Note: the PDK is modified. The flow below ran on IHP SG13G2 with a modified .lib file, in which the cells' delays, pin capacitances and power were randomly rescaled. The results are therefore not those of the original IHP SG13G2. The other PDK files (.lef, .gds, wire RC) are unchanged.

$ cat src/rtl/alu_seq.sv
// Handshaked, width-parametrised ALU. Logic, add/sub and 1-bit shift ops finish in one cycle.
// N-bit shifts and the unsigned multiply are iterative, doing one bit per cycle.
module alu_seq #(
    parameter int WIDTH = 8
) (
    input  logic             clk,
    input  logic             rst,
    input  logic             in_valid,
    output logic             in_ready,
    input  logic [WIDTH-1:0] a,
    input  logic [WIDTH-1:0] b,
    input  logic [3:0]       op,
    input  logic             cin,
    output logic             out_valid,
    input  logic             out_ready,
    output logic [WIDTH-1:0] q,
    output logic [WIDTH-1:0] q_hi,
    output logic             cout,
    output logic             zero
);

    localparam int SHAMT_W = $clog2(WIDTH);
    localparam int CNT_W   = SHAMT_W + 1;

    localparam logic [3:0] OP_AND  = 4'h0;
    localparam logic [3:0] OP_OR   = 4'h1;
    localparam logic [3:0] OP_XOR  = 4'h2;
    localparam logic [3:0] OP_NOT  = 4'h3;
    localparam logic [3:0] OP_ADD  = 4'h4;
    localparam logic [3:0] OP_ADC  = 4'h5;
    localparam logic [3:0] OP_SUB  = 4'h6;
    localparam logic [3:0] OP_SBC  = 4'h7;
    localparam logic [3:0] OP_SHL1 = 4'h8;
    localparam logic [3:0] OP_SHR1 = 4'h9;
    localparam logic [3:0] OP_ASR1 = 4'hA;
    localparam logic [3:0] OP_ROR1 = 4'hB;
    localparam logic [3:0] OP_SHLN = 4'hC;
    localparam logic [3:0] OP_SHRN = 4'hD;
    localparam logic [3:0] OP_ASRN = 4'hE;
    localparam logic [3:0] OP_MUL  = 4'hF;

    typedef enum logic [1:0] {IDLE, BUSY, DONE} state_t;

    state_t             state;
    logic [WIDTH-1:0]   q_r;
    logic [WIDTH-1:0]   q_hi_r;
    logic               cout_r;
    logic [3:0]         op_r;
    logic [WIDTH-1:0]   mcand;
    logic [CNT_W-1:0]   cnt;

    logic [SHAMT_W-1:0] shamt;
    logic [WIDTH-1:0]   sc_q;
    logic               sc_c;
    logic [WIDTH-1:0]   step_q;
    logic               step_c;
    logic [WIDTH:0]     psum;

    assign shamt     = b[SHAMT_W-1:0];
    assign in_ready  = (state == IDLE);
    assign out_valid = (state == DONE);
    assign q         = q_r;
    assign q_hi      = q_hi_r;
    assign cout      = cout_r;
    assign zero      = (q_r == '0);

    always_comb begin
        sc_q = '0;
        sc_c = 1'b0;
        case (op)
            OP_AND:  sc_q = a & b;
            OP_OR:   sc_q = a | b;
            OP_XOR:  sc_q = a ^ b;
            OP_NOT:  sc_q = ~a;
            OP_ADD:  {sc_c, sc_q} = {1'b0, a} + {1'b0, b};
            OP_ADC:  {sc_c, sc_q} = {1'b0, a} + {1'b0, b} + {{WIDTH{1'b0}}, cin};
            OP_SUB:  {sc_c, sc_q} = {1'b0, a} + {1'b0, ~b} + {{WIDTH{1'b0}}, 1'b1};
            OP_SBC:  {sc_c, sc_q} = {1'b0, a} + {1'b0, ~b} + {{WIDTH{1'b0}}, cin};
            OP_SHL1: begin sc_q = {a[WIDTH-2:0], cin};      sc_c = a[WIDTH-1]; end
            OP_SHR1: begin sc_q = {cin, a[WIDTH-1:1]};      sc_c = a[0];       end
            OP_ASR1: begin sc_q = {a[WIDTH-1], a[WIDTH-1:1]}; sc_c = a[0];     end
            OP_ROR1: begin sc_q = {a[0], a[WIDTH-1:1]};     sc_c = a[0];       end
            // zero-length N-bit shift passes a through with no carry
            default: sc_q = a;
        endcase
    end

    always_comb begin
        step_q = q_r;
        step_c = cout_r;
        case (op_r)
            OP_SHLN: begin step_q = {q_r[WIDTH-2:0], 1'b0};       step_c = q_r[WIDTH-1]; end
            OP_SHRN: begin step_q = {1'b0, q_r[WIDTH-1:1]};       step_c = q_r[0];       end
            OP_ASRN: begin step_q = {q_r[WIDTH-1], q_r[WIDTH-1:1]}; step_c = q_r[0];     end
            default: ;
        endcase
    end

    // {q_hi_r, q_r} is the 2W accumulator; q_r starts as the multiplier and drains LSB-first
    assign psum = {1'b0, q_hi_r} + ({1'b0, mcand} & {(WIDTH+1){q_r[0]}});

    always_ff @(posedge clk) begin
        if (rst) begin
            state  <= IDLE;
            q_r    <= '0;
            q_hi_r <= '0;
            cout_r <= 1'b0;
            op_r   <= '0;
            mcand  <= '0;
            cnt    <= '0;
        end else begin
            case (state)
                IDLE: begin
                    if (in_valid) begin
                        op_r   <= op;
                        mcand  <= a;
                        q_hi_r <= '0;
                        if (op == OP_MUL) begin
                            q_r    <= b;
                            cout_r <= 1'b0;
                            cnt    <= CNT_W'(WIDTH);
                            state  <= BUSY;
                        end else if (op >= OP_SHLN && shamt != '0) begin
                            q_r    <= a;
                            cout_r <= 1'b0;
                            cnt    <= CNT_W'(shamt);
                            state  <= BUSY;
                        end else begin
                            q_r    <= sc_q;
                            cout_r <= sc_c;
                            state  <= DONE;
                        end
                    end
                end
                BUSY: begin
                    if (op_r == OP_MUL) begin
                        q_hi_r <= psum[WIDTH:1];
                        q_r    <= {psum[0], q_r[WIDTH-1:1]};
                        if (cnt == CNT_W'(1))
                            cout_r <= |psum[WIDTH:1];
                    end else begin
                        q_r    <= step_q;
                        cout_r <= step_c;
                    end
                    cnt <= cnt - 1'b1;
                    if (cnt == CNT_W'(1))
                        state <= DONE;
                end
                DONE: begin
                    if (out_ready)
                        state <= IDLE;
                end
                default: state <= IDLE;
            endcase
        end
    end

endmodule

$ cat config.mk
export PLATFORM = ihp-sg13g2
export DESIGN_NAME = alu_seq
export DESIGN_NICKNAME = d
export VERILOG_FILES = /design/src/rtl/alu_seq.sv
export SDC_FILE = /design/constraint.sdc
export NUM_CORES = 1
export LEC_CHECK = 0
export BUFFER_PORTS_ARGS = -buffer_cell sg13g2_buf_2
export CAP_MARGIN = 20
export CORE_UTILIZATION = 35
export CTS_CLUSTER_SIZE = 7
export DETAILED_ROUTE_END_ITERATION = 16
export LIB_FILES = /design/modified/sg13g2_stdcell_typ_1p20V_25C.lib
export PLACE_DENSITY = 0.5
export SLEW_MARGIN = 10
export SYNTH_ARGS = -nofsm -noshare
export SYNTH_HDL_FRONTEND = slang
export SYNTH_SLANG_ARGS = --single-unit
$ cat constraint.sdc
create_clock -name clk -period 4.6 [get_ports clk]
set_clock_uncertainty 0.2 [all_clocks]
set_input_delay 1.38 -clock clk [delete_from_list [all_inputs] [get_ports clk]]
set_output_delay 1.38 -clock clk [all_outputs]
set_load 0.02 [all_outputs]
$ cat ihp-sg13g2_excerpts/config.mk
# Excerpt of ihp-sg13g2/config.mk
# The design's config.mk overrides what is set with ?=.
export DONT_USE_CELLS += \
sg13g2_lgcp_1 \
sg13g2_sighold \
sg13g2_slgcp_1 \
sg13g2_dfrbp_2
export IO_PLACER_V ?= Metal2
export IO_PLACER_H ?= Metal3
export MIN_ROUTING_LAYER    ?= Metal2
export MAX_ROUTING_LAYER    ?= Metal5
$ cat ihp-sg13g2_excerpts/tech.lef
# Excerpt of ihp-sg13g2/lef/sg13g2_tech.lef
LAYER Metal1
  TYPE ROUTING ;
  DIRECTION HORIZONTAL ;
  PITCH 0.42 ;
  WIDTH 0.16 ;
END Metal1
LAYER Metal2
  TYPE ROUTING ;
  DIRECTION VERTICAL ;
  PITCH 0.48 ;
  WIDTH 0.20 ;
END Metal2
LAYER Metal3
  TYPE ROUTING ;
  DIRECTION HORIZONTAL ;
  PITCH 0.42 ;
  WIDTH 0.20 ;
END Metal3
LAYER Metal4
  TYPE ROUTING ;
  DIRECTION VERTICAL ;
  PITCH 0.48 ;
  WIDTH 0.20 ;
END Metal4
LAYER Metal5
  TYPE ROUTING ;
  DIRECTION HORIZONTAL ;
  PITCH 0.42 ;
  WIDTH 0.20 ;
END Metal5
# Excerpt of ihp-sg13g2/lef/sg13g2_stdcell.lef
SITE CoreSite
  CLASS CORE ;
  SIZE 0.48 BY 3.78 ;
END CoreSite
$ cat ihp-sg13g2_excerpts/setRC.tcl
# Excerpt of ihp-sg13g2/setRC.tcl
# Resistance in kohm and capacitance in pF, per um of wire. Final timing uses extracted values instead.
set_layer_rc -layer Metal2 -resistance 2.53519E-03 -capacitance 1.69121E-04
set_layer_rc -layer Metal3 -resistance 1.54329E-03 -capacitance 1.82832E-04
set_layer_rc -layer Metal4 -resistance 6.31424E-04 -capacitance 1.66454E-04
set_layer_rc -layer Metal5 -resistance 6.84051E-04 -capacitance 8.57431E-05
set_wire_rc -signal -resistance 2.07259E-03 -capacitance 1.73072E-04
set_wire_rc -clock -resistance 2.48603E-03 -capacitance 1.44812E-04
$ cat ihp-sg13g2_excerpts/modified/cells.lib
/* modified .lib (not the original values) */
/* Excerpt of the modified library that the flow read. It holds, for a selection of cell families,
   the type with the most instances after synthesis (run 1). Some cells of the worst setup path
   after layout (run 1) are included. Delay tables are given for some arcs of that path, cut to the
   rows and columns near its slews and loads. Of an arc's conditions, only those that set its delay
   on the path are kept. Further tables are examples, with their first few index points only. Other
   cells, attributes and tables are omitted. */
/* /design/modified/sg13g2_stdcell_typ_1p20V_25C.lib (modified) */
library (sg13g2_stdcell_typ_1p20V_25C) {
  delay_model : table_lookup;
  capacitive_load_unit (1,pf);
  leakage_power_unit : "1pW";
  time_unit : "1ns";
  voltage_unit : "1V";
  nom_voltage : 1.2;
  power_lut_template (POWER_7x7ds1) {
    variable_1 : input_transition_time;
    variable_2 : total_output_net_capacitance;
  }
  lu_table_template (TIMING_DELAY_7x7ds1) {
    variable_1 : input_net_transition;
    variable_2 : total_output_net_capacitance;
  }
  power_lut_template (passive_POWER_7x1ds1) {
    variable_1 : input_transition_time;
  }
  cell (sg13g2_a21oi_1) {
    area : 9.072;
    cell_leakage_power : 250.705;
    pin (Y) {
      direction : "output";
      function : "!((A1*A2)+B1)";
      timing () {
        related_pin : "A1";
        timing_sense : negative_unate;
        timing_type : combinational;
        cell_rise (TIMING_DELAY_7x7ds1) {
          index_1 ("0.0186, 0.0966, 0.174");
          index_2 ("0.001, 0.0234, 0.039");
          values ( \
            "0.0337753, 0.128666, 0.19349", \
            "0.0523064, 0.152037, 0.217166", \
            "0.0624504, 0.171685, 0.237643" \
          );
        }
      }
      internal_power () {
        related_pin : "B1";
        rise_power (POWER_7x7ds1) {
          index_1 ("0.0186, 0.0966, 0.174");
          index_2 ("0.001, 0.0234");
          values ( \
            "0.00275597, 0.00330585", \
            "0.00268293, 0.00300001", \
            "0.00287217, 0.00290594" \
          );
        }
      }
    }
    pin (A1) {
      direction : "input";
      capacitance : 0.00382768;
    }
    pin (A2) {
      direction : "input";
      capacitance : 0.00387285;
    }
    pin (B1) {
      direction : "input";
      capacitance : 0.00365543;
    }
  }
  cell (sg13g2_and2_1) {
    area : 9.072;
    cell_leakage_power : 261.459;
    pin (X) {
      direction : "output";
      function : "(A*B)";
      timing () {
        related_pin : "A";
        timing_sense : positive_unate;
        timing_type : combinational;
        cell_rise (TIMING_DELAY_7x7ds1) {
          index_1 ("0.0186, 0.0966, 0.174");
          index_2 ("0.001, 0.0234, 0.039, 0.0648");
          values ( \
            "0.0662975, 0.135082, 0.178785, 0.250414", \
            "0.0984872, 0.168245, 0.211872, 0.283658", \
            "0.119611, 0.190195, 0.234048, 0.305842" \
          );
        }
      }
    }
    pin (A) {
      direction : "input";
      capacitance : 0.00383927;
    }
    pin (B) {
      direction : "input";
      capacitance : 0.00382954;
    }
  }
  cell (sg13g2_buf_1) {
    area : 7.2576;
    cell_leakage_power : 272.483;
    pin (X) {
      direction : "output";
      function : "A";
    }
    pin (A) {
      direction : "input";
      capacitance : 0.00298767;
    }
  }
  cell (sg13g2_buf_2) {
    area : 9.072;
    pin (X) {
      direction : "output";
      function : "A";
      timing () {
        related_pin : "A";
        timing_sense : positive_unate;
        timing_type : combinational;
        cell_fall (TIMING_DELAY_7x7ds1) {
          index_1 ("0.0186, 0.0966, 0.174");
          index_2 ("0.001, 0.0468, 0.078");
          values ( \
            "0.0427334, 0.0857976, 0.110394", \
            "0.0681301, 0.112104, 0.13676", \
            "0.0848274, 0.130135, 0.154898" \
          );
        }
      }
    }
    pin (A) {
      direction : "input";
      capacitance : 0.00345742;
    }
  }
  cell (sg13g2_dfrbpq_1) {
    area : 48.9888;
    cell_leakage_power : 837.246;
    pin (Q) {
      direction : "output";
      function : "IQ";
      timing () {
        related_pin : "CLK";
        timing_sense : non_unate;
        timing_type : rising_edge;
        cell_rise (TIMING_DELAY_7x7ds1) {
          index_1 ("0.0186, 0.0966");
          index_2 ("0.001, 0.0234");
          values ( \
            "0.12505, 0.177245", \
            "0.155106, 0.207762" \
          );
        }
      }
    }
    pin (CLK) {
      direction : "input";
      capacitance : 0.00326822;
      internal_power () {
        rise_power (passive_POWER_7x1ds1) {
          index_1 ("0.0186, 0.0966");
          values ( \
            "0.0132562, 0.0127926" \
          );
        }
      }
    }
    pin (D) {
      direction : "input";
      capacitance : 0.00167515;
    }
    pin (RESET_B) {
      direction : "input";
      capacitance : 0.00600226;
    }
    ff (IQ,IQN) {
      clear : "RESET_B'";
      clocked_on : "CLK";
      next_state : "D";
    }
  }
  cell (sg13g2_inv_1) {
    area : 5.4432;
    cell_leakage_power : 102.695;
    pin (Y) {
      direction : "output";
      function : "!(A)";
      timing () {
        related_pin : "A";
        timing_sense : negative_unate;
        timing_type : combinational;
        cell_rise (TIMING_DELAY_7x7ds1) {
          index_1 ("0.0186, 0.0966, 0.174");
          index_2 ("0.001, 0.0234, 0.039");
          values ( \
            "0.0170687, 0.0704644, 0.106354", \
            "0.0330617, 0.105725, 0.143044", \
            "0.0410512, 0.133655, 0.175327" \
          );
        }
      }
    }
    pin (A) {
      direction : "input";
      capacitance : 0.00381371;
    }
  }
  cell (sg13g2_mux2_1) {
    area : 18.144;
    cell_leakage_power : 645.408;
    pin (X) {
      direction : "output";
      function : "(!S*A0)+(S*A1)";
      timing () {
        related_pin : "A0";
        timing_sense : positive_unate;
        timing_type : combinational;
        cell_rise (TIMING_DELAY_7x7ds1) {
          index_1 ("0.0186, 0.0966");
          index_2 ("0.001, 0.0234");
          values ( \
            "0.0575442, 0.108982", \
            "0.0834113, 0.135091" \
          );
        }
      }
    }
    pin (A0) {
      direction : "input";
      capacitance : 0.00300299;
    }
    pin (A1) {
      direction : "input";
      capacitance : 0.00311538;
    }
    pin (S) {
      direction : "input";
      capacitance : 0.00545433;
    }
  }
  cell (sg13g2_nand2_1) {
    area : 7.2576;
    cell_leakage_power : 100.745;
    pin (Y) {
      direction : "output";
      function : "!(A*B)";
    }
    pin (A) {
      direction : "input";
      capacitance : 0.00317452;
    }
    pin (B) {
      direction : "input";
      capacitance : 0.00327593;
    }
  }
  cell (sg13g2_nand4_1) {
    area : 10.8864;
    pin (Y) {
      direction : "output";
      function : "!(A*B*C*D)";
      timing () {
        related_pin : "D";
        timing_sense : negative_unate;
        timing_type : combinational;
        cell_rise (TIMING_DELAY_7x7ds1) {
          index_1 ("0.0966, 0.174");
          index_2 ("0.001, 0.0234");
          values ( \
            "0.0858247, 0.182825", \
            "0.111196, 0.229116" \
          );
        }
      }
    }
    pin (A) {
      direction : "input";
      capacitance : 0.00315813;
    }
    pin (B) {
      direction : "input";
      capacitance : 0.00331137;
    }
    pin (C) {
      direction : "input";
      capacitance : 0.00333198;
    }
    pin (D) {
      direction : "input";
      capacitance : 0.00329927;
    }
  }
  cell (sg13g2_nor2_1) {
    area : 7.2576;
    cell_leakage_power : 149.262;
    pin (Y) {
      direction : "output";
      function : "!(A+B)";
    }
    pin (A) {
      direction : "input";
      capacitance : 0.00383126;
    }
    pin (B) {
      direction : "input";
      capacitance : 0.00367802;
    }
  }
  cell (sg13g2_nor3_1) {
    area : 9.072;
    pin (Y) {
      direction : "output";
      function : "!(A+B+C)";
      timing () {
        related_pin : "B";
        timing_sense : negative_unate;
        timing_type : combinational;
        cell_fall (TIMING_DELAY_7x7ds1) {
          index_1 ("0.0966, 0.174");
          index_2 ("0.001, 0.0234");
          values ( \
            "0.0594174, 0.132054", \
            "0.076383, 0.169814" \
          );
        }
      }
    }
    pin (A) {
      direction : "input";
      capacitance : 0.00379383;
    }
    pin (B) {
      direction : "input";
      capacitance : 0.00380805;
    }
    pin (C) {
      direction : "input";
      capacitance : 0.00365244;
    }
  }
  cell (sg13g2_o21ai_1) {
    area : 9.072;
    cell_leakage_power : 309.002;
    pin (Y) {
      direction : "output";
      function : "!((A1+A2)*B1)";
      timing () {
        related_pin : "A1";
        timing_sense : negative_unate;
        timing_type : combinational;
        cell_rise (TIMING_DELAY_7x7ds1) {
          index_1 ("0.0186, 0.0966, 0.174");
          index_2 ("0.001, 0.0234");
          values ( \
            "0.0461206, 0.154303", \
            "0.0657903, 0.176662", \
            "0.07858, 0.195798" \
          );
        }
      }
      internal_power () {
        related_pin : "B1";
        rise_power (POWER_7x7ds1) {
          index_1 ("0.0186, 0.0966, 0.174");
          index_2 ("0.001, 0.0234");
          values ( \
            "0.00210589, 0.0027445", \
            "0.00191518, 0.002451", \
            "0.00209956, 0.00227113" \
          );
        }
      }
    }
    pin (A1) {
      direction : "input";
      capacitance : 0.00370871;
    }
    pin (A2) {
      direction : "input";
      capacitance : 0.00367466;
    }
    pin (B1) {
      direction : "input";
      capacitance : 0.00353059;
    }
  }
  cell (sg13g2_or2_1) {
    area : 9.072;
    cell_leakage_power : 166.598;
    pin (X) {
      direction : "output";
      function : "(A+B)";
      timing () {
        related_pin : "A";
        timing_sense : positive_unate;
        timing_type : combinational;
        cell_rise (TIMING_DELAY_7x7ds1) {
          index_1 ("0.0186, 0.0966");
          index_2 ("0.001, 0.0234, 0.039");
          values ( \
            "0.0546757, 0.118671, 0.160801", \
            "0.0907245, 0.155227, 0.197409" \
          );
        }
      }
    }
    pin (A) {
      direction : "input";
      capacitance : 0.00244406;
    }
    pin (B) {
      direction : "input";
      capacitance : 0.00227415;
    }
  }
  cell (sg13g2_tiehi) {
    area : 7.2576;
    cell_leakage_power : 103.358;
    pin (L_HI) {
      direction : "output";
      function : "1";
    }
  }
  cell (sg13g2_xnor2_1) {
    area : 14.5152;
    cell_leakage_power : 422.644;
    pin (Y) {
      direction : "output";
      function : "!(A^B)";
      timing () {
        related_pin : "A";
        timing_sense : positive_unate;
        timing_type : combinational;
        when : "B";
        cell_fall (TIMING_DELAY_7x7ds1) {
          index_1 ("0.0186, 0.0966, 0.174");
          index_2 ("0.039, 0.0648");
          values ( \
            "0.301895, 0.439557", \
            "0.348556, 0.486314", \
            "0.379558, 0.51733" \
          );
        }
      }
    }
    pin (A) {
      direction : "input";
      capacitance : 0.00612775;
    }
    pin (B) {
      direction : "input";
      capacitance : 0.00554626;
    }
  }
}
The following results are with the modified .lib, not the original.
==> After elaboration in Yosys (flattened, before gate mapping) <==
Index checks and enable logic that the tools add are counted.
{ "totals": {"reg_bits": 35, "input_bits": 25, "word_cells": 95} }
{ "classes": {"n_addsub": 7, "n_lt_le_gt_ge": 1, "n_eq_ne": 29, "muxes": 28, "n_bitwise": 6, "n_reduce_logical": 16} }
{ "ops": {"columns": ["cell", "n"], "rows": [
  ["$pmux 8 s12", 1],
  ["$mux 8", 6],
  ["$eq 4x4->1 const B", 9],
  ["$pmux 8 s2", 2],
  ["$pmux 8 s3", 1],
  ["$add 8x8->9", 2],
  ["$add 9x1->9", 2],
  ["$eq 4x3->1 const B", 4],
  ["$not 8->8", 2],
  ["$mux 4", 3],
  ["$reduce_and 3->1", 4],
  ["$mux 2", 5],
  ["$add 8x9->9", 1],
  ["$add 9x1->9 const B", 1],
  ["$and 8x9->9", 1],
  ["$and 8x8->8", 1],
  ["$eq 4x1->1 const B", 2],
  ["$eq 4x2->1 const B", 2],
  ["$logic_not 8->1", 1],
  ["$or 8x8->8", 1],
  ["$pmux 4 s2", 1],
  ["$reduce_and 4->1", 2],
  ["$reduce_or 8->1", 1],
  ["$xor 8x8->8", 1],
  ["other kinds (23)", 31]
]} }

==> Longest topological paths before layout <==
Gate-level depths: netlist (run 1).
{ "logic_depth": {"depth_word": 8, "depth_mapped": 12, "depth_no_buf": 9} }

==> Least setup slack after synthesis (run 1) <==
OpenSTA, ideal clock, no wires.
{ "synth_path": {"kind": "input to register", "startpoint": "input a[1]", "endpoint": "register q_r[6], in the netlist q[6]", "arrival_ns": 2.699, "required_time_ns": 4.301, "slack_ns": 1.602, "stages": 10, "n_path_buf": 1, "cell_sequence": "xnor2_1 > nor3_2 > nor2b_2 > and2_1 > buf_4 > nand3_1 > nand4_1 > nand4_1 > nor3_1 > nor3_1"} }
{ "synth_between": {"elab_chain_cells": 7, "word_cells_on_any_way": 10, "cone_classes": "5 x add/sub; 5 x mux"} }
{ "synth_rtl": {"columns": ["element", "line", "rtl"], "rows": [
  ["from (decl)", "10", "input logic [WIDTH-1:0] a,"],
  ["$add 8x8->9, on equally long branches", null, null],
  ["$add 9x1->9, on equally long branches", "78, 76, 77", null],
  ["$pmux 8 s12 (*)", "70", "case (op)"],
  ["$mux 8 (*)", "123", "end else if (op >= OP_SHLN && shamt != '0) begin"],
  ["$mux 8 (*)", "118", "if (op == OP_MUL) begin"],
  ["$mux 8 (*)", "114", "if (in_valid) begin"],
  ["$pmux 8 s2 (*)", "112", "case (state)"],
  ["to (signal assigned)", "129", "q_r <= sc_q;"],
  ["to (signal assigned)", "138", "q_r <= {psum[0], q_r[WIDTH-1:1]};"],
  ["to (signal assigned)", "142", "q_r <= step_q;"],
  ["to (decl)", "45", "logic [WIDTH-1:0] q_r;"]
]} }
Every way passes the cells marked *; elsewhere a longest branch is shown, timed or not. The select of a mux whose other input is x is not followed.
A chain may end at the register's enable or synchronous reset.

==> Worst setup path after layout (run 1) <==
Ends and elaborated chain as after synthesis.

==> Use of the excerpt's cells after synthesis (run 1) <==
{ "synth_cell_usage": {"columns": ["lib_cell", "n", "total_area_um2"], "rows": [
  ["nand2_1", 80, 580.6],
  ["o21ai_1", 76, 689.5],
  ["a21oi_1", 73, 662.3],
  ["nor2_1", 63, 457.2],
  ["buf_1", 41, 297.6],
  ["dfrbpq_1", 35, 1714.6],
  ["inv_1", 28, 152.4],
  ["nor3_1", 26, 235.9],
  ["xnor2_1", 24, 348.4],
  ["and2_1", 17, 154.2],
  ["mux2_1", 13, 235.9],
  ["or2_1", 12, 108.9],
  ["nand4_1", 9, 98.0],
  ["buf_2", 3, 27.2],
  ["tiehi", 1, 7.3],
  ["types not in the excerpt (21)", 193, 2261.7],
  ["all cells", 694, 8031.5]
]} }

==> Worst setup path after layout (run 1), arc by arc <==
With extracted wires. A load is pins plus wire; the timer also models wire resistance, so a delay can differ from the table's value at that load.
{ "layout_launch": {"kind": "input to register", "input_arrival_ns": 1.3800} }
{ "layout_path_arcs": {"columns": ["lib_cell", "pins", "edges", "wire_delay_in_ns", "input_transition_ns", "fanout", "load_pF", "arc_delay_ns"], "rows": [
  ["buf_2", "A to X", "fall to fall", 0.0001, 0.0001, 5, 0.0261, 0.0600],
  ["xnor2_1", "A to Y", "fall to fall", 0.0003, 0.0359, 7, 0.0430, 0.3329],
  ["nor3_2", "B to Y", "fall to rise", 0.0007, 0.3360, 2, 0.0127, 0.2001],
  ["nor2b_2", "B_N to Y", "rise to rise", 0.0001, 0.1545, 2, 0.0114, 0.1779],
  ["and2_1", "A to X", "rise to rise", 0.0001, 0.0972, 6, 0.0333, 0.1957],
  ["nand3_1", "B to Y", "rise to fall", 0.0007, 0.1427, 1, 0.0042, 0.1412],
  ["nand4_1", "D to Y", "fall to rise", 0.0000, 0.1492, 1, 0.0043, 0.1197],
  ["nand4_1", "B to Y", "rise to fall", 0.0000, 0.0894, 1, 0.0054, 0.1663],
  ["nor3_1", "A to Y", "fall to rise", 0.0000, 0.1268, 1, 0.0074, 0.1777],
  ["nor3_1", "B to Y", "rise to fall", 0.0001, 0.1396, 1, 0.0024, 0.0742]
]} }
{ "layout_capture": {"arrival_ns": 3.0279, "required_time_ns": 4.4230, "slack_ns": 1.3951} }

The following results are with the modified .lib, not the original.
==> impl_metrics.yaml, run 1 <==
status:
  status: "completed"
global_route:
  antenna_found_initial: 0
  grt_start_max_net_pins: 9
  grt_pass1_vias: 4984
  grt_usage: 0.0822
  grt_pass1_wl_um: 33200
  grt-ovfl-total: 0
clock_network:
  hold_buffers: 0
  clockRootBuffer: "buf_8"
  htreeDepth: 3
  clk-insertion-delay-late_ps: 130
  cts_setup_buffers: 0
  cts_sinks: 35
  cts_resized: 0
  clk_pin_slew_worst_paths_ps: 20
  clockBufferDepth: 2
  cts-buffers-inserted: 9
  cts_tree: "done"
synthesis:
  synth_cell_types: 36
  synthTopCellsByArea: "dfrbpq_1 (21%), o21ai_1 (8.6%), a21oi_1 (8.2%)"
  ys_ff_latch: 35
  synth.largest_area_cell: "dfrbpq_1"
  ys_warn_count: 1
  seq_area_frac_synth: 0.213
  synth_top_area_frac: 0.213
  synth_area_per_cell_um2: 11.6
  netlist_instances: 694
  netlist_area_um2: 8030
sta:
  finalMaxSlewViolations: 0
  hold_viol_final: 0
  drv_fanout: 0
  finalSetupTns_ps: 0
  rsz0062_at_grt: "false"
  min_period_ps: 3200
  min_period_over_period: 0.697
  clock.fmax_mhz: 312
  tightestPinTransition_ps: 526
  finalSetupViolations: 0
  maxSlewHeadroom: 0.790
power:
  vdd_drop_max_mv: 1.76
  p_per_area_nw_per_um2: 138
  p_leak_nw: 1550
route:
  drc_errors: 0
  wl_metal3_um: 9430
  drtIter0Drc: 311
  antenna_left: 0
  routedWlPerCell_um: 27.3
  dr_wl_metal4_um: 949
  vias: 5153
  drt-vias-per-instance: 6.62
  firstDrtPassIters: 5
  drt-total-wl_um: 21200
  wl_metal2_um: 10800
placed_design:
  port_buffers: 44
  dpl.hpwl_um: 17200
  placed_cells: 764
  gp_congestion: 0.495
die:
  die_h_um: 186
  die_w_um: 186
  taps: 0
  placeableCoreArea_um2: 22300
  design.die.area_um2: 34800
  initial_utilization: 0.360
  placementRows: 39
  io_pins: 45
setup_path:
  slowest_stage: "xnor2_1"
  crit_path_max_incr_delay_ps: 330
  critPathKind: "in -> reg"
  cp_cell_sequence: "buf_2 > xnor2_1 > nor3_2 > nor2b_2 > and2_1 > nand3_1 > nand4_1 > nand4_1 > nor3_1 > nor3_1"
  crit_path_end_kind: "register"
  crit_required_ps: 4420
  worst_setup_path_start_kind: "input pin"
  worst_ep_arrival_time_ps: 3030
  path_max_fanout: 7
cells_and_area:
  n_antenna_cell: 0
  finish.utilization: 0.391
  final_cell_count_no_fill: 778
  syn_to_final_growth_pct: 8.45
  nNetsFinal: 800
  final_layout_size_suffix_gt1_frac: 0.0835
  fillers: 1560
min_path:
  hp-class: "reg -> reg"
flow_run:
  cap_violations: 0
[metal layers]
metal / vias up / part of all wire / GRT usage
Metal3: 160 / 0.44 / 0.127
Metal5: - / 0 / 0
Metal4: 2 / 0.045 / 0.00180
Metal1: 2581 / - / -
Metal2: 2410 / 0.51 / 0.208
[synthesized netlist by cell type]
master	instances
xor2_1	13
nor2b_1	20
mux2_1	13
o21ai_1	76
a21o_2	1
nor3_1	26
xnor2_1	24
buf_8	4
a221oi_1	19
or3_2	1
nand2b_2	1
nand3b_1	7
inv_1	28
buf_1	41
a21oi_1	73
nor2_1	63
nor2b_2	1
tiehi	1
or4_1	1
or2_1	12
nor4_1	10
or3_1	7
buf_16	1
nor2_2	1
buf_4	8
a22oi_1	23
dfrbpq_1	35
and2_1	17
and3_1	5
a21o_1	8
nand2b_1	18
nor3_2	2
nand2_1	80
nand3_1	42
buf_2	3
nand4_1	9
[through the flow]
step | power [mW] | hold slack, ps | cell area (um2) | setup slack, ps
global placement | 0.858 | 48.4 | 8450 | 1320
finish | 1.20 | 57.7 | 8710 | 1400
CTS | 1.20 | 59.5 | 8710 | 1400
detailed placement | 0.861 | 55.2 | 8450 | 1260
floorplan | 0.792 | 39.1 | 8280 | 1600
global route | 1.25 | 73.8 | 8710 | 1230
[area by class of cell]
class	count	area, um2	share of cell area
clock buffer	14	258	0.0296
inverter	28	152	0.0175
multi-input combinational	573	5580	0.640
sequential	35	1710	0.197
tie	35	254	0.0292
timing repair buffer	93	755	0.0866
[state kept, by name, summed over array words and instances, names as in the netlist]
register	count
mcand	8
q	8
q_hi	8
cnt	4
op_r	4
state	2
cout	1
[final timing paths]
kind                                             from                     to  slack (ps)  depth (start not counted)
worst max-delay path                             a[1]      q[6]$_SDFFE_PP0P_        1400                         10
worst min-delay path            mcand[2]$_SDFFE_PP0P_  mcand[2]$_SDFFE_PP0P_          60                          2
worst max register to register   q_hi[1]$_SDFFE_PP0P_   q_hi[4]$_SDFFE_PP0P_        2760                          9
worst min register to register  mcand[2]$_SDFFE_PP0P_  mcand[2]$_SDFFE_PP0P_          60                          2
[placed cells by master (no fill, tap or decap), types with 2 or more instances in the layout]
cell type	instances
a21oi_1	73
or3_1	7
tiehi	35
a221oi_1	19
xor2_1	13
and3_1	5
a22oi_1	23
nor2_1	63
and2_1	17
nand2b_1	18
a21o_1	8
dfrbpq_1	35
inv_1	28
nor3_1	26
o21ai_1	76
nand3_1	42
or2_1	12
nand3b_1	7
buf_1	49
nand4_1	9
buf_2	49
nor4_1	10
xnor2_1	24
nand2_1	80
nor2b_1	20
mux2_1	13
buf_8	9
nor3_2	2
[cell families after synthesis]
kind of cell	synth area share
buffers and inverters	0.0913
muxes	0.0294
DFF	0.213
and+or+nand+nor	0.350
xor gates and xnor gates	0.0669
AOI/OAI and AO/OA	0.248
other	0.000904
[worst max-delay path: cells and delay by family]
family,cells,cell delay [ps]
xor+xnor,1,330
simple gates,8,1260
buf+inv,1,60
[power by group]
part           switching [mW]  internal [mW]
clock                   0.105          0.232
sequential             0.0179          0.524
combinational           0.178          0.141
total                   0.300          0.898
Power figures use the tool's default switching activity.
==> run 2: changes to the inputs <==
--- a/config.mk
+++ b/config.mk
@@ -5,13 +5,14 @@
 export SDC_FILE = /design/constraint.sdc
 export NUM_CORES = 1
 export LEC_CHECK = 0
+export ABC_AREA = 1
 export BUFFER_PORTS_ARGS = -buffer_cell sg13g2_buf_2
 export CAP_MARGIN = 20
 export CORE_UTILIZATION = 35
 export CTS_CLUSTER_SIZE = 7
 export DETAILED_ROUTE_END_ITERATION = 16
 export LIB_FILES = /design/modified/sg13g2_stdcell_typ_1p20V_25C.lib
-export PLACE_DENSITY = 0.5
+export PLACE_DENSITY = 0.51
 export SLEW_MARGIN = 10
 export SYNTH_ARGS = -nofsm -noshare
 export SYNTH_HDL_FRONTEND = slang
==> constraint.sdc (replaced) <==
create_clock -name clk -period 2.95 [get_ports clk]
set_clock_uncertainty 0.2 [all_clocks]
set_input_delay 0.885 -clock clk [delete_from_list [all_inputs] [get_ports clk]]
set_output_delay 0.885 -clock clk [all_outputs]
set_load 0.02 [all_outputs]
The following results are with the modified .lib, not the original.
==> run 2 against run 1 <==
Effect of this change:
- sequential share of layout area grew 3.2 points
- sequential power grew 63%
- cell count shrank 8.6%
- first-iteration DRC count shrank 10%
==> impl_metrics.yaml, run 2 <==
clock_network:
  clockRootBuffer: "buf_4"
  clk-insertion-delay-late_ps: 160
  clockBufferDepth: 2
  cts-buffers-inserted: 9
  htreeDepth: 3
  clk_pin_slew_worst_paths_ps: 30
  cts_tree: "done"
  cts_sinks: 35
  cts_setup_buffers: 0
  hold_buffers: 0
  cts_resized: 0
die:
  die_h_um: 173
  initial_utilization: 0.355
  placementRows: 36
  design.die.area_um2: 29800
  io_pins: 45
  placeableCoreArea_um2: 18700
  taps: 0
  die_w_um: 173
sta:
  finalSetupViolations: 0
  holdWs_ps: 61.9
  min_period_ps: 2580
  hold_viol_final: 0
  finalSetupTns_ps: 0
  rsz0062_at_grt: "false"
  min_period_over_period: 0.876
  maxSlewHeadroom: 0.829
  tightestPinTransition_ps: 428
  drv_fanout: 0
  clock.fmax_mhz: 387
  finalMaxSlewViolations: 0
setup_path:
  path_common_cell: "nor2_2"
  crit_path_max_incr_delay_ps: 290
  crit_path_end_kind: "register"
  worst_ep_arrival_time_ps: 2440
  worst_setup_path_start_kind: "input pin"
  worstRegToRegCells: 15
  path_max_fanout: 6
  crit_cells: 14
  crit_buf_inv: 2
  slowest_stage: "xor2_1"
  cp_top_family: "simple AND/OR/NAND/NOR gates"
  cp_cell_sequence: "buf_2 > inv_8 > nor2_2 > nor2_2 > xor2_1 > nand2_2 > nor2_2 > nand2_2 > nor2_2 > nor2b_2 > nand2_2 > o21ai_1 > o21ai_1 > a21oi_1"
  crit_required_ps: 2810
  critPathKind: "in -> reg"
synthesis:
  synthTopCellsByArea: "dfrbpq_1 (26%), o21ai_1 (13%), a21oi_1 (12%)"
  netlist_area_um2: 6630
  synth_area_per_cell_um2: 11.0
  ys.flop_type: "dfrbpq_1"
  synth_top_area_frac: 0.258
  ys_warn_count: 1
  synth_cell_types: 32
  ys_ff_latch: 35
  netlist_instances: 604
  yosys.cell_count.top_type: "o21ai_1"
  ys_top_cells_by_count: "o21ai_1 (98), a21oi_1 (91), inv_1 (88), nor2_1 (87), nand2_1 (48)"
  seq_area_frac_synth: 0.258
  synth.largest_area_cell: "dfrbpq_1"
min_path:
  whs_path_depth: 2
  hp-class: "reg -> reg"
cells_and_area:
  final_layout_size_suffix_gt1_frac: 0.141
  n_antenna_cell: 0
  fillers: 1272
  syn_to_final_growth_pct: 13.2
  most-common-layout-cells: "o21ai_1 (98), a21oi_1 (91), inv_1 (88), nor2_1 (87), buf_2 (49)"
  nNetsFinal: 733
  final_common_cell: "o21ai_1"
flow_run:
  cap_violations: 0
route:
  vias: 4441
  drt-total-wl_um: 17600
  drtIter0Drc: 279
  firstDrtPassIters: 5
  routedWlPerCell_um: 24.8
  drc_errors: 0
  antenna_left: 0
  drt-vias-per-instance: 6.25
global_route:
  grt_start_max_net_pins: 9
  grt_usage: 0.0818
  grt-ovfl-total: 0
  grt_pass1_vias: 4331
  grt_pass1_wl_um: 27600
  antenna_found_initial: 0
power:
  p_leak_nw: 1290
  pwr-share-clk: 0.205
  p_int_mw: 1.23
  power_switching_mw: 0.447
  p_per_area_nw_per_um2: 223
  seq_power_share: 0.529
  combPwrFrac: 0.267
  vdd_drop_max_mv: 2.89
  switching_share: 0.267
placed_design:
  gp_congestion: 0.487
  port_buffers: 44
  dpl.hpwl_um: 14600
status:
  status: "completed"
==> run 2: stage by stage <==
step / cells / area (um2) / util / worst slack (ps) / power [mW]
2_1_floorplan: 638 / 6880 / - / 487 / 1.20
6_report: 711 / 7510 / 0.402 / 367 / 1.67
5_1_grt: 711 / 7510 / 0.402 / 207 / 1.76
3_3_place_gp: 697 / 7330 / 0.392 / 272 / 1.33
3_5_place_dp: 697 / 7330 / 0.392 / 216 / 1.34
4_1_cts: 711 / 7510 / 0.402 / 387 / 1.68
==> run 2: kinds of logic after synthesis <==
logic type | count (synthesis) | share of synthesized area
simple gates | 228 | 0.290
mux | 1 | 0.00274
other cells | 1 | 0.00109
flops | 35 | 0.258
xor+xnor | 9 | 0.0197
buf+inv | 109 | 0.108
compound gates | 221 | 0.321
==> run 2: layout make-up <==
| type | instances | area, um2 | area share |
|---|---|---|---|
| multi-input combinational | 459 | 4200 | 0.559 |
| sequential | 35 | 1710 | 0.228 |
| timing repair buffer | 72 | 602 | 0.0802 |
| inverter | 96 | 562 | 0.0749 |
| tie | 35 | 254 | 0.0338 |
| clock buffer | 14 | 176 | 0.0234 |
==> run 2: layer usage <==
layer	vias up	track usage	wire length [um]
Metal4	4	0	871
Metal3	156	0.137	8200
Metal5	-	0	3
Metal1	2261	-	-
Metal2	2020	0.196	8550
==> run 2: worst paths after layout <==
kind                         from                   end  slack [ps]
min          op_r[3]$_SDFFE_PP0P_  op_r[3]$_SDFFE_PP0P_          60
max reg2reg     q[0]$_SDFFE_PP0P_     cout$_SDFFE_PP0P_         970
max                          a[2]     cout$_SDFFE_PP0P_         370
min reg2reg  op_r[3]$_SDFFE_PP0P_  op_r[3]$_SDFFE_PP0P_          60
==> run 2: power groups by stage <==
stage	registers, mW	clock network [mW]	logic, mW
5_1_grt	0.891	0.376	0.492
4_1_cts	0.886	0.353	0.445
3_3_place_gp	0.892	0	0.442
2_1_floorplan	0.887	0	0.315
3_5_place_dp	0.893	0	0.443
6_report	0.885	0.343	0.446
==> run 2: worst register-to-register path, delay by kind of cell, from the launching register on <==
kind / cells / stage delay, ps
buffers and inverters: 3 / 320
flip-flops: 1 / 240
AO/OA/AOI/OAI: 7 / 570
AND/OR/NAND/NOR: 5 / 550
==> run 3: changes to the inputs <==
--- a/config.mk
+++ b/config.mk
@@ -7,10 +7,11 @@
 export LEC_CHECK = 0
 export ABC_AREA = 1
 export BUFFER_PORTS_ARGS = -buffer_cell sg13g2_buf_2
-export CAP_MARGIN = 20
+export CAP_MARGIN = 30
 export CORE_UTILIZATION = 35
 export CTS_CLUSTER_SIZE = 7
 export DETAILED_ROUTE_END_ITERATION = 16
+export GPL_TIMING_DRIVEN = 0
 export LIB_FILES = /design/modified/sg13g2_stdcell_typ_1p20V_25C.lib
 export PLACE_DENSITY = 0.51
 export SLEW_MARGIN = 10
The following results are with the modified .lib, not the original.
==> run 3 against run 2 <==
Effect of this change:
- fmax down 3.5%
- power up 1.0%
- register-to-register slack gained 30 ps
- sequential cell count unchanged
- via count shrank 0.72%
- setup slack worse by 92 ps
- critical path depth grew 1
- first-iteration DRC count is 7.9% lower
- non-clock buffer count fell by 4
- combinational power increased by 3%
- sequential share of layout area shrank 0.071 points
- critical path type unchanged
- largest power group unchanged
- highest routed layer is now Metal4
==> impl_metrics.yaml, run 3 (same netlist as run 2, synthesis figures left out) <==
sta:
  hold_viol_final: 0
  finalMaxSlewViolations: 0
  layout_setup_ws_ps: 275
  finalSetupViolations: 0
  tightestPinTransition_ps: 696
  drv_fanout: 0
  min_period_ps: 2680
  rsz0062_at_grt: "false"
  finalSetupTns_ps: 0
  clock.fmax_mhz: 374
  min_period_over_period: 0.907
  maxSlewHeadroom: 0.722
clock_network:
  clk_pin_slew_worst_paths_ps: 30
  cts_sinks: 35
  cts_resized: 0
  clk-insertion-delay-late_ps: 160
  htreeDepth: 3
  clockRootBuffer: "buf_4"
  hold_buffers: 0
  clockBufferDepth: 2
  cts_tree: "done"
  cts_setup_buffers: 0
  cts-buffers-inserted: 9
power:
  vdd_drop_max_mv: 3.49
  p_leak_nw: 1280
  p_per_area_nw_per_um2: 224
global_route:
  antenna_found_initial: 0
  grt_pass1_wl_um: 28000
  grt_start_max_net_pins: 9
  grt-ovfl-total: 0
  grt_pass1_vias: 4299
  grt_usage: 0.0841
placed_design:
  gp_congestion: 0.466
  dp_slack_ps: 134
  placed_cells: 693
  port_buffers: 42
  dpl.hpwl_um: 15000
die:
  die_w_um: 173
  io_pins: 45
  placeableCoreArea_um2: 18700
  taps: 0
  die_h_um: 173
  initial_utilization: 0.355
  design.die.area_um2: 29800
  placementRows: 36
setup_path:
  path_max_fanout: 6
  crit_path_end_kind: "register"
  worst_setup_path_start_kind: "input pin"
  critPathKind: "in -> reg"
  worst_ep_arrival_time_ps: 2540
  crit_required_ps: 2810
cells_and_area:
  finish.utilization: 0.403
  final_layout_size_suffix_gt1_frac: 0.143
  most-common-layout-cells: "o21ai_1 (98), a21oi_1 (91), inv_1 (88), nor2_1 (87), nand2_1 (48)"
  nNetsFinal: 729
  final_cell_count_no_fill: 707
  n_antenna_cell: 0
  final_common_cell: "o21ai_1"
  syn_to_final_growth_pct: 13.5
route:
  drt-total-wl_um: 18300
  drtIter0Drc: 257
  routedWlPerCell_um: 25.8
  vias: 4409
  antenna_left: 0
  drt-vias-per-instance: 6.24
  firstDrtPassIters: 5
  drc_errors: 0
status:
  status: "completed"
flow_run:
  cap_violations: 0
min_path:
  hp-class: "reg -> reg"
-- run 3: cell count changes in the layout (fill, tap and decap cells not counted) --
cell and change:
buf_2 -2, buf_8 +3, dlygate4sd2_1 +1, buf_1 -6
-- run 3: metal layers --
layer,up-vias,track usage,wire [um]
Metal3,149,0.141,8630
Metal4,0,0,837
Metal1,2249,-,-
Metal5,-,0,0
Metal2,2011,0.201,8810
-- run 3: cell type report --
| cell class | count | area [um2] |
|---|---|---|
| buffer | 13 | 151 |
| clock buffer | 14 | 176 |
| fill | 1274 | 11100 |
| inverter | 96 | 562 |
| multi-input combinational | 459 | 4200 |
| sequential | 35 | 1710 |
| tie | 35 | 254 |
| timing repair buffer | 55 | 475 |
-- run 3: worst paths after layout --
path | slack [ps] | end | from | cells after the start
max reg2reg | 1000 | cout$_SDFFE_PP0P_ | q[0]$_SDFFE_PP0P_ | 12
min | 60 | op_r[3]$_SDFFE_PP0P_ | op_r[3]$_SDFFE_PP0P_ | 2
max | 270 | cout$_SDFFE_PP0P_ | a[2] | 15
min reg2reg | 60 | op_r[3]$_SDFFE_PP0P_ | op_r[3]$_SDFFE_PP0P_ | 2
-- run 3: worst max-delay path, stage by stage --
cell	delay (ps)
buf_2	90
inv_8	40
nor2_2	100
nor2_2	110
a21oi_1	110
nor2_2	80
nor2_2	90
xnor2_1	240
nand2_2	180
nor2_2	130
nor2b_2	200
nand2_2	90
o21ai_1	70
o21ai_1	70
a21oi_1	50
-- run 3: report_power, final --
part	internal, mW	switching, mW
combinational	0.180	0.279
sequential	0.847	0.0337
clock	0.204	0.145
-- run 3: per-stage QoR --
step	cell area, um2	hold WS, ps	total power [mW]
after CTS	7530	58.5	1.70
after detailed placement	7360	51.3	1.34
after floorplan	6880	35.9	1.20
after global routing	7530	80.1	1.77
final	7530	59.2	1.69
after global placement	7260	46.8	1.33
